File: config.mk
export PLATFORM = ihp-sg13g2
export DESIGN_NAME = mem_ctrl
export DESIGN_NICKNAME = d
export VERILOG_FILES = /design/src/rtl/riscv_defs_pkg.sv /design/src/rtl/mem_ctrl.sv
export SDC_FILE = /design/constraint.sdc
export NUM_CORES = 1
export LEC_CHECK = 0
export BUFFER_PORTS_ARGS = -buffer_cell sg13g2_buf_2
export CAP_MARGIN = 20
export CORE_ASPECT_RATIO = 2
export CORE_UTILIZATION = 45
export CTS_CLUSTER_DIAMETER = 60
export CTS_CLUSTER_SIZE = 6
export DETAILED_ROUTE_END_ITERATION = 10
export PLACE_DENSITY = 0.68
export SLEW_MARGIN = 20
export SYNTH_ARGS = -nofsm -noshare
export SYNTH_HDL_FRONTEND = slang
export SYNTH_SLANG_ARGS = --single-unit
File: constraint.sdc
create_clock -name clk_in -period 4.65 [get_ports clk_in]
set_input_delay 0.93 -clock clk_in [delete_from_list [all_inputs] [get_ports clk_in]]
set_output_delay 0.93 -clock clk_in [all_outputs]
set_load 0.005 [all_outputs]
File: src/rtl/riscv_defs_pkg.sv
// Definitions shared between the core and the byte-serial memory controller:
// access size codes, controller state encoding and the start of the I/O window.
package riscv_defs;

    localparam logic [1:0] SZ_B = 2'd0;
    localparam logic [1:0] SZ_H = 2'd1;
    localparam logic [1:0] SZ_W = 2'd2;

    localparam logic [17:0] IO_BASE = 18'h30000;

    typedef enum logic [1:0] {
        MC_IDLE  = 2'd0,
        MC_READ  = 2'd1,
        MC_WRITE = 2'd2
    } mc_state_e;

    typedef enum logic {
        PORT_IF = 1'b0,
        PORT_LS = 1'b1
    } mc_port_e;

    // Index of the final byte of an access; code 3 is treated as a word.
    function automatic logic [1:0] size_last(input logic [1:0] size);
        case (size)
            SZ_B:    return 2'd0;
            SZ_H:    return 2'd1;
            default: return 2'd3;
        endcase
    endfunction

endpackage

File: src/rtl/mem_ctrl.sv
// Byte-serial memory controller: arbitrates fetch and load/store requests and
// turns each one into little-endian byte cycles on the 8-bit RAM/IO bus.
module mem_ctrl
    import riscv_defs::*;
#(
    parameter int ADDR_W = 32
)
(
    input  logic              clk_in,
    input  logic              rst_in,
    input  logic              rdy_in,
    input  logic              if_req,
    input  logic [ADDR_W-1:0] if_addr,
    output logic              if_done,
    output logic [31:0]       if_data,
    input  logic              ls_req,
    input  logic              ls_we,
    input  logic [1:0]        ls_size,
    input  logic [ADDR_W-1:0] ls_addr,
    input  logic [31:0]       ls_wdata,
    output logic              ls_done,
    output logic [31:0]       ls_rdata,
    input  logic [7:0]        mem_din,
    output logic [7:0]        mem_dout,
    output logic [ADDR_W-1:0] mem_a,
    output logic              mem_wr
);

    mc_state_e         state_q, state_d;
    mc_port_e          port_q, port_d;
    logic [ADDR_W-1:0] base_q, base_d;
    logic [ADDR_W-1:0] addr_q, addr_d;
    logic [1:0]        last_q, last_d;
    logic [1:0]        iss_q, iss_d;
    logic [1:0]        rcv_q, rcv_d;
    logic              iss_on_q, iss_on_d;
    logic              infl_q, infl_d;
    logic [31:0]       buf_q, buf_d;
    logic [31:0]       wdata_q, wdata_d;
    logic              wr_q, wr_d;
    logic [7:0]        dout_q, dout_d;
    logic              if_done_q, if_done_d;
    logic              ls_done_q, ls_done_d;
    logic [31:0]       if_data_q, if_data_d;
    logic [31:0]       ls_rdata_q, ls_rdata_d;
    logic [1:0]        nxt_idx;
    logic              take_ls;
    logic              take_if;

    always_ff @(posedge clk_in or posedge rst_in) begin
        if (rst_in) begin
            state_q    <= MC_IDLE;
            port_q     <= PORT_IF;
            base_q     <= '0;
            addr_q     <= '0;
            last_q     <= 2'd0;
            iss_q      <= 2'd0;
            rcv_q      <= 2'd0;
            iss_on_q   <= 1'b0;
            infl_q     <= 1'b0;
            buf_q      <= 32'd0;
            wdata_q    <= 32'd0;
            wr_q       <= 1'b0;
            dout_q     <= 8'd0;
            if_done_q  <= 1'b0;
            ls_done_q  <= 1'b0;
            if_data_q  <= 32'd0;
            ls_rdata_q <= 32'd0;
        end else begin
            state_q    <= state_d;
            port_q     <= port_d;
            base_q     <= base_d;
            addr_q     <= addr_d;
            last_q     <= last_d;
            iss_q      <= iss_d;
            rcv_q      <= rcv_d;
            iss_on_q   <= iss_on_d;
            infl_q     <= infl_d;
            buf_q      <= buf_d;
            wdata_q    <= wdata_d;
            wr_q       <= wr_d;
            dout_q     <= dout_d;
            if_done_q  <= if_done_d;
            ls_done_q  <= ls_done_d;
            if_data_q  <= if_data_d;
            ls_rdata_q <= ls_rdata_d;
        end
    end

    // A port whose done pulse is showing still holds its request for that
    // cycle, so it is masked out of arbitration until the requester drops it.
    always_comb begin
        state_d    = state_q;
        port_d     = port_q;
        base_d     = base_q;
        addr_d     = addr_q;
        last_d     = last_q;
        iss_d      = iss_q;
        rcv_d      = rcv_q;
        iss_on_d   = iss_on_q;
        infl_d     = infl_q;
        buf_d      = buf_q;
        wdata_d    = wdata_q;
        wr_d       = wr_q;
        dout_d     = dout_q;
        if_done_d  = if_done_q;
        ls_done_d  = ls_done_q;
        if_data_d  = if_data_q;
        ls_rdata_d = ls_rdata_q;
        nxt_idx    = iss_q + 2'd1;
        take_ls    = ls_req && !ls_done_q;
        take_if    = if_req && !if_done_q;

        if (!rdy_in) begin
            // A paused read cycle may have lost its byte: restart issue at the
            // first byte not yet received.
            if (state_q == MC_READ) begin
                iss_d    = rcv_q;
                addr_d   = base_q + ADDR_W'(rcv_q);
                iss_on_d = 1'b1;
                infl_d   = 1'b0;
            end
        end else begin
            if_done_d = 1'b0;
            ls_done_d = 1'b0;
            case (state_q)
                MC_IDLE: begin
                    if (take_ls) begin
                        port_d = PORT_LS;
                        base_d = ls_addr;
                        addr_d = ls_addr;
                        last_d = size_last(ls_size);
                        iss_d  = 2'd0;
                        rcv_d  = 2'd0;
                        buf_d  = 32'd0;
                        if (ls_we) begin
                            state_d = MC_WRITE;
                            wdata_d = ls_wdata;
                            wr_d    = 1'b1;
                            dout_d  = ls_wdata[7:0];
                        end else begin
                            state_d  = MC_READ;
                            iss_on_d = 1'b1;
                            infl_d   = 1'b0;
                        end
                    end else if (take_if) begin
                        port_d   = PORT_IF;
                        base_d   = if_addr;
                        addr_d   = if_addr;
                        last_d   = size_last(SZ_W);
                        iss_d    = 2'd0;
                        rcv_d    = 2'd0;
                        buf_d    = 32'd0;
                        state_d  = MC_READ;
                        iss_on_d = 1'b1;
                        infl_d   = 1'b0;
                    end
                end

                MC_WRITE: begin
                    if (iss_q == last_q) begin
                        state_d   = MC_IDLE;
                        wr_d      = 1'b0;
                        ls_done_d = 1'b1;
                    end else begin
                        iss_d  = nxt_idx;
                        addr_d = base_q + ADDR_W'(nxt_idx);
                        dout_d = wdata_q[{nxt_idx, 3'b000} +: 8];
                    end
                end

                MC_READ: begin
                    if (iss_on_q) begin
                        infl_d = 1'b1;
                        if (iss_q == last_q) begin
                            iss_on_d = 1'b0;
                        end else begin
                            iss_d  = nxt_idx;
                            addr_d = base_q + ADDR_W'(nxt_idx);
                        end
                    end else begin
                        infl_d = 1'b0;
                    end
                    if (infl_q) begin
                        buf_d[{rcv_q, 3'b000} +: 8] = mem_din;
                        rcv_d = rcv_q + 2'd1;
                        if (rcv_q == last_q) begin
                            state_d  = MC_IDLE;
                            infl_d   = 1'b0;
                            iss_on_d = 1'b0;
                            if (port_q == PORT_LS) begin
                                ls_done_d  = 1'b1;
                                ls_rdata_d = buf_d;
                            end else begin
                                if_done_d = 1'b1;
                                if_data_d = buf_d;
                            end
                        end
                    end
                end

                default: state_d = MC_IDLE;
            endcase
        end
    end

    assign mem_a    = addr_q;
    assign mem_dout = dout_q;
    assign mem_wr   = wr_q & rdy_in;
    assign if_done  = if_done_q;
    assign if_data  = if_data_q;
    assign ls_done  = ls_done_q;
    assign ls_rdata = ls_rdata_q;

endmodule

==> results by group, run 1 <==
Timing
  – Fin crit share: 61.0%
  – Total Neg Setup Slack: 0 ns
  – Final Hold Fails: 0
  – Hold WS: 0.280 ns
  – Max-slew headroom: 71.3%
  – Clk_skew: roughly 0.006 ns
  – # setup viols final: 0
  – Worst slew pin tran: 0.720 ns
  – Max-fanout violation count: 0
  – Fin crit period: 2.84 ns
  – RSZ-0062 raised after global routing: no
  – Setup WS post-layout: 1.81 ns
  – Max Clk Rate: 353 MHz
  – Slew Limit Fails: 0

Clocking
  – Worst-path clk slew: about 0.020 ns
  – H-tree Lvls: 3
  – Clock latency at the later pin of the worst-skew pair: 0.26 ns
  – Post-CTS sizing: 0
  – Post-CTS Setup Bufs: 0
  – Hold-fix buffers at CTS: 0
  – Buffer depth of the longest clock path: 3
  – CTS tree: done
  – Num CTS Buffers: 45
  – CTS Root Cell: buf_16
  – Clk sinks: 214

GRT
  – Vias in the first global route: 8891
  – Initial antenna violation count: 0
  – Pin count of the biggest net entering global routing: 9
  – Gr usage total: a little under a tenth
  – First-pass GRT wire length: 65500 um
  – Final global-route overflow total: 0

Detailed routing
  – Via-to-Cell Ratio: 6.49
  – Metal4 WL: 1420 um
  – Drt wl/cell: 32.4 um
  – DRC violations left: 0
  – Via count: 8707
  – Final WL: approximately 43000 um
  – Top routing layer in use: Metal4
  – WL Metal2: 24400 um
  – DR WL Metal3: about 18000 um
  – Pre-antenna DRT Iters: 4
  – Initial DRC count: 536
  – Remaining antenna violation count after routing: 0

Finish
  – Synth-to-Final Area Change: 19.2%
  – Share of cells above drive strength 1: 20.4%
  – Number of diodes: 0
  – Fin area: 24500 um^2
  – Final Util: 54.4%
  – Final Net Count: between 1k and 1.5k
  – Most frequent cells in the layout: buf_2, dfrbpq_1, mux2_1
  – Most common cell after layout, fill and taps aside: buf_2

Yosys
  – Mapped Area: 20500 um^2
  – Synth Register Bits: around 210
  – Syn Nets: around 1.2k
  – Mapped Avg Cell Area: 19.0 um^2
  – Sequential share of the synthesized area: 51.1%
  – Instance count of the mapped netlist: roughly 1.1k
  – Synth warn: 1
  – Post-synth cell types: 32

Flow run
  – Max-Cap Viols: 0

Placed design
  – Global placement routability congestion: 0.565
  – # port buffers: ~220
  – Detailed placement HPWL: 34500 um
  – Dpl ws: about 1.5 ns
  – Placed cell areas: 22200 um^2

Outcome
  – Run status: complete, no violations

Worst setup path
  – Critical Path RT: 4.79 ns
  – CP peak stage delay: 0.45 ns
  – Critical path type: primary input to flip-flop
  – CP cell instances: buf_2 -> nor2b_1 -> buf_1 -> nand2_1 -> nor3_1 -> buf_1 -> buf_1 -> mux2_1
  – Top Family by Delay on Critical Path: simple AND/OR/NAND/NOR gates
  – Slowest CP cell: nor3_1
  – Worst setup EP type: flip-flop
  – Worst path arrival time: 2.97 ns
  – Critical Path Source Type: primary input
  – Most frequent CP cell: buf_1
  – Crit-path max FO: 8
  – CP bufs+invs: 4

Power
  – Pleak: 1.46 uW
  – VDD IR-drop max: 5.03 mV
  – Power Density: 316 nW/um^2

Floorplanning
  – Num ports: between 200 and 250
  – Die W: 186 um
  – Die Area: 62700 um^2
  – Tapcell count: 0
  – # rows: 79
  – Die Height: 337 um
  – Core Region: ~45000 um^2
  – Initial Util: around 46%

Min path
  – Worst min-delay path category: flip-flop to flip-flop
==> sequential cells by signal, indices dropped and copies added, names as in the netlist, 2 cells and up <==
signal / count
mem_a: 32
ls_rdata: 32
wdata_q: 32
base_q: 32
buf_q: 32
last_q: 2
state_q: 2
iss_q: 2
rcv_q: 2
mem_dout: 8
if_data: 32
==> Yosys cell counts, drive strengths merged <==
cell type  number  area, um^2
a221oi         17         247
a21oi          49         445
nor2           51         374
and2           20         181
xnor2          26         377
nand2          55         399
and3            7        88.9
nor3           13         118
nand3          34         308
buf           115        1050
and4            6        87.1
or2            15         136
nand4          23         250
dfrbpq        214       10500
mux2          189        3430
or4             2        29.0
inv            61         332
nor4            8         120
nand2b          3        27.2
xor2           22         319
mux4            8         305
nor2b          21         191
nand3b          1        12.7
or3             1        12.7
o21ai          61         553
a21o            6        76.2
a22oi          53         575
==> worst paths after layout <==
kind	endpoint	from	cells past startpoint	slack, ns
worst min register to register	mem_dout[5]$_DFFE_PP0P_	mem_dout[5]$_DFFE_PP0P_	2	0.28
worst max-delay path	wdata_q[27]$_DFFE_PP0P_	ls_req	8	1.81
min in group asynchronous	base_q[24]$_DFFE_PP0P_	rst_in	3	1.09
worst max register to register	wdata_q[27]$_DFFE_PP0P_	ls_done$_DFFE_PP0P_	7	2.37
max in group asynchronous	base_q[14]$_DFFE_PP0P_	rst_in	7	2.52
worst min-delay path	mem_dout[5]$_DFFE_PP0P_	mem_dout[5]$_DFFE_PP0P_	2	0.28
==> layer usage <==
layer	vias to the layer above	GRT usage, %
Metal5	-	0
Metal1	4477	-
Metal3	221	13.1
Metal2	4009	24.5
Metal4	0	0
==> report_power, final <==
part           switching, uW  internal (uW)  total, uW
logic                    968            925       1890
clock network            629           1530       2160
registers                320           3360       3680
total                   1920           5820       7730
==> logic make-up after synthesis <==
logic type | share of synthesized area [%]
AO/OA/AOI/OAI | 9.24
XOR/XNOR | 3.39
buffers and inverters | 6.71
flip-flops | 51.1
multiplexers | 18.2
AND/OR/NAND/NOR | 11.4
==> per-stage QoR <==
step	total power (uW)	instances
after detailed placement	5590	1292
after global placement	5550	1292
final	7730	1342
after global routing	8090	1342
after floorplan	5050	1081
after CTS	7770	1342
==> worst min-delay path: cells and delay by family, from the launching register on <==
family | cells | cell delay, ns
AO/OA/AOI/OAI | 1 | 0.04
flip-flops | 1 | 0.17
AND/OR/NAND/NOR | 1 | 0.04
==> cell type report <==
type                            instances  area (um^2)
Clock inverter                          1         7.26
Inverter                               61          334
Fill cell                            2389        20500
Clock buffer                           49         2220
Timing Repair Buffer                  326         2760
Multi-Input combinational cell        691         8660
Sequential cell                       214        10500
Note: power is estimated with default switching activity, not from simulation.
==> inputs of run 2 (changes only) <==
- ABC_AREA: not set -> 1
- clock period: 4.65 -> 2.4 ns (I/O delays scaled with it)
==> results by group, run 2 <==
Power
  – Pleak: 1.43 uW (-2.6%)
  – Int Power: 10700 uW (+84%)
  – P_sw: 3800 uW (+98%)
  – Sw frac: 26.2% (+1.4 points)
  – Comb power frac: 22.5% (-2.0 points)
  – Clock share of power: 29.0% (+1.1 points)
  – VDD IR-drop max: 21.0 mV (+320%)
  – Power Density: 581 nW/um^2 (+84%)
  – Sequential Power Share: 48.5% (+0.9 points)

Yosys
  – Largest cells by area after synthesis: dfrbpq_1, o21ai_1, mux2_1
  – Synth top area share: 50.7% (-0.34 points)
  – List of most frequent post-synthesis cells: dfrbpq_1, nand2_1, o21ai_1, inv_1, mux2_1
  – Instance count of the mapped netlist: 1300 (+20%)
  – Synth Register Bits: 214 (unchanged)
  – Mapped Avg Cell Area: 15.9 um^2 (-16%)
  – Sequential share of the synthesized area: 50.7% (-0.34 points)
  – Post-synth cell types: 34 (+6.3%)
  – Mapped Area: 20700 um^2 (+0.67%)
  – Top_reg_cell synth: dfrbpq_1
  – Synth warn: 1 (unchanged)
  – Top-count cell post-synth: dfrbpq_1
  – Syn Nets: 1412 (+18%)
  – Post-synth top area cell: dfrbpq_1

Flow run
  – Max-Cap Viols: 0 (unchanged)

Worst setup path
  – Worst path arrival time: 1.95 ns (-1.02 ns)
  – Reg2Reg Launch Point: state_q[1]$_DFFE_PP0P_
  – Worst R2R Path Depth: 12 (+5)
  – Critical Path Source Type: flip-flop
  – Crit-path max FO: 8 (unchanged)
  – Critical path type: flip-flop to flip-flop
  – Critical Path RT: 2.52 ns (-2.27 ns)
  – Critical path launch point: state_q[1]$_DFFE_PP0P_
  – Worst setup EP type: flip-flop

Clocking
  – Num CTS Buffers: 45 (unchanged)
  – H-tree Lvls: 3 (unchanged)
  – Buffer depth of the longest clock path: 3 (unchanged)
  – CTS tree: done
  – CTS Root Cell: buf_16
  – Clock latency at the later pin of the worst-skew pair: 0.26 ns (about the same)
  – Clk sinks: 214 (unchanged)
  – Worst-path clk slew: 0.02 ns (about the same)
  – Hold-fix buffers at CTS: 0 (unchanged)
  – Post-CTS sizing: 0 (unchanged)
  – Post-CTS Setup Bufs: 0 (unchanged)

Floorplanning
  – # rows: 79 (unchanged)
  – Die Height: 338 um (+0.30%)
  – Core Region: 45200 um^2 (+0.32%)
  – Num ports: 219 (unchanged)
  – Die Area: 63100 um^2 (+0.57%)
  – Die W: 187 um (+0.27%)
  – Tapcell count: 0 (unchanged)
  – Initial Util: 45.8% (+0.16 points)

Finish
  – Final Net Count: 1738 (+20%)
  – Final Util: 55.3% (+0.96 points)
  – Share of cells above drive strength 1: 20.1% (-0.34 points)
  – Most frequent cells in the layout: buf_2, dfrbpq_1, nand2_1
  – Synth-to-Final Area Change: 20.9%
  – Post-Layout Cell Count: 1629 (+21%)
  – Most common cell after layout, fill and taps aside: buf_2
  – Number of diodes: 0 (unchanged)

Timing
  – # setup viols final: 0 (unchanged)
  – Max-fanout violation count: 0 (unchanged)
  – Max Clk Rate: 547 MHz
  – Hold WS: 0.290 ns (+0.00933 ns)
  – Fin crit period: roughly 1.8 ns
  – Slew Limit Fails: 0 (unchanged)
  – Clk_skew: 0.00450 ns (-0.00149 ns)
  – Total Neg Setup Slack: 0 ns (unchanged)
  – Final Hold Fails: 0 (unchanged)
  – Max-slew headroom: 83.2% (+12 points)
  – Worst slew pin tran: 0.420 ns (-0.300 ns)
  – RSZ-0062 raised after global routing: no
  – Fin crit share: 76.1%

GRT
  – Vias in the first global route: 9930 (+12%)
  – Gr usage total: 10.2% (+1.1 points)
  – Final global-route overflow total: 0 (unchanged)
  – Pin count of the biggest net entering global routing: 9 (unchanged)
  – First-pass GRT wire length: 72700 um (+11%)
  – Initial antenna violation count: 0 (unchanged)

Min path
  – Worst min-delay path category: flip-flop to flip-flop
  – Hold-critical path depth: 2 (unchanged)
  – HP Start: mem_a[10]$_DFFE_PP0P_

Placed design
  – # port buffers: 218 (unchanged)
  – Detailed placement HPWL: 39800 um (+15%)
  – Global placement routability congestion: 0.531 (-6.0%)
  – Post-placement cell count: 1579 (+22%)

Detailed routing
  – Pre-antenna DRT Iters: 5 (+1)
  – Drt wl/cell: 30.4 um (-6.3%)
  – Final WL: 49500 um (+14%)
  – Via-to-Cell Ratio: 6.27 (-3.4%)
  – DRC violations left: 0 (unchanged)
  – Initial DRC count: 708 (+32%)
  – Remaining antenna violation count after routing: 0 (unchanged)
  – Via count: 10.2k (+17%)

Outcome
  – Run status: complete, no violations
==> run 2: cell count changes in the layout (fill, tap and decap cells not counted), moves of 20 or more <==
cell,previous run,this run
nor2_1,50,70
nand2_1,55,212
xor2_1,22,1
mux2_1,189,92
nand2b_1,3,35
a21oi_1,49,71
inv_1,60,142
buf_1,107,129
o21ai_1,61,210
==> run 2: worst max-delay path: stages, from the launching register on <==
cell      delay (ns)
dfrbpq_1        0.22
inv_1           0.09
nand2_1         0.09
nand2_2         0.12
nand2_1         0.10
inv_4           0.06
a22oi_1         0.09
nand2_1         0.28
inv_4           0.12
buf_1           0.22
o21ai_1         0.08
or2_1           0.12
o21ai_1         0.09
==> run 2: logic make-up after synthesis <==
group	count (synthesis)	synth area share (%)
buffers and inverters	229	8.53
XOR/XNOR	15	1.05
AO/OA/AOI/OAI	321	14.5
multiplexers	92	8.08
flip-flops	214	50.7
AND/OR/NAND/NOR	429	17.1
==> run 2: path summary, 6_finish.rpt <==
check	to	slack, ns
worst max register to register	mem_a[20]$_DFFE_PP0P_	0.57
worst min-delay path	mem_a[10]$_DFFE_PP0P_	0.29
max in group asynchronous	mem_dout[4]$_DFFE_PP0P_	1.19
min in group asynchronous	mem_a[23]$_DFFE_PP0P_	0.46
worst min register to register	mem_a[10]$_DFFE_PP0P_	0.29
worst max-delay path	mem_a[20]$_DFFE_PP0P_	0.57
==> run 2: power by group through the flow <==
stage / Sequential (uW) / Clock [uW] / Combinational [uW]
after floorplan: 6860 / 0 / 2350
after global placement: 7050 / 0 / 3190
after detailed placement: 7070 / 0 / 3250
after CTS: 7040 / 4240 / 3280
after global routing: 7140 / 4370 / 3660
final: 7040 / 4210 / 3270
==> run 2: final cells by class <==
class | instances | area [um^2]
multi-input combinational | 857 | 8420
sequential | 214 | 10500
timing repair buffer | 356 | 3000
clock buffer | 49 | 2220
inverter | 152 | 856
clock inverter | 1 | 7.26
fill | 2482 | 20200
==> run 2: metal layers <==
metal / wire (um) / part of all wire [%] / track usage [%]
Metal2: 27600 / 56 / 28.3
Metal3: 18300 / 37 / 13.0
Metal4: 3500 / 7.1 / 1.15
Metal5: 7 / 0.014 / 0
==> run 2: metrics by stage <==
step	instance area (um^2)	power [uW]	worst slack (ns)
2_1_floorplan	20700	9210	0.772
3_3_place_gp	22800	10200	0.475
3_5_place_dp	22800	10300	0.430
4_1_cts	25000	14600	0.615
5_1_grt	25000	15200	0.432
6_report	25000	14500	0.573
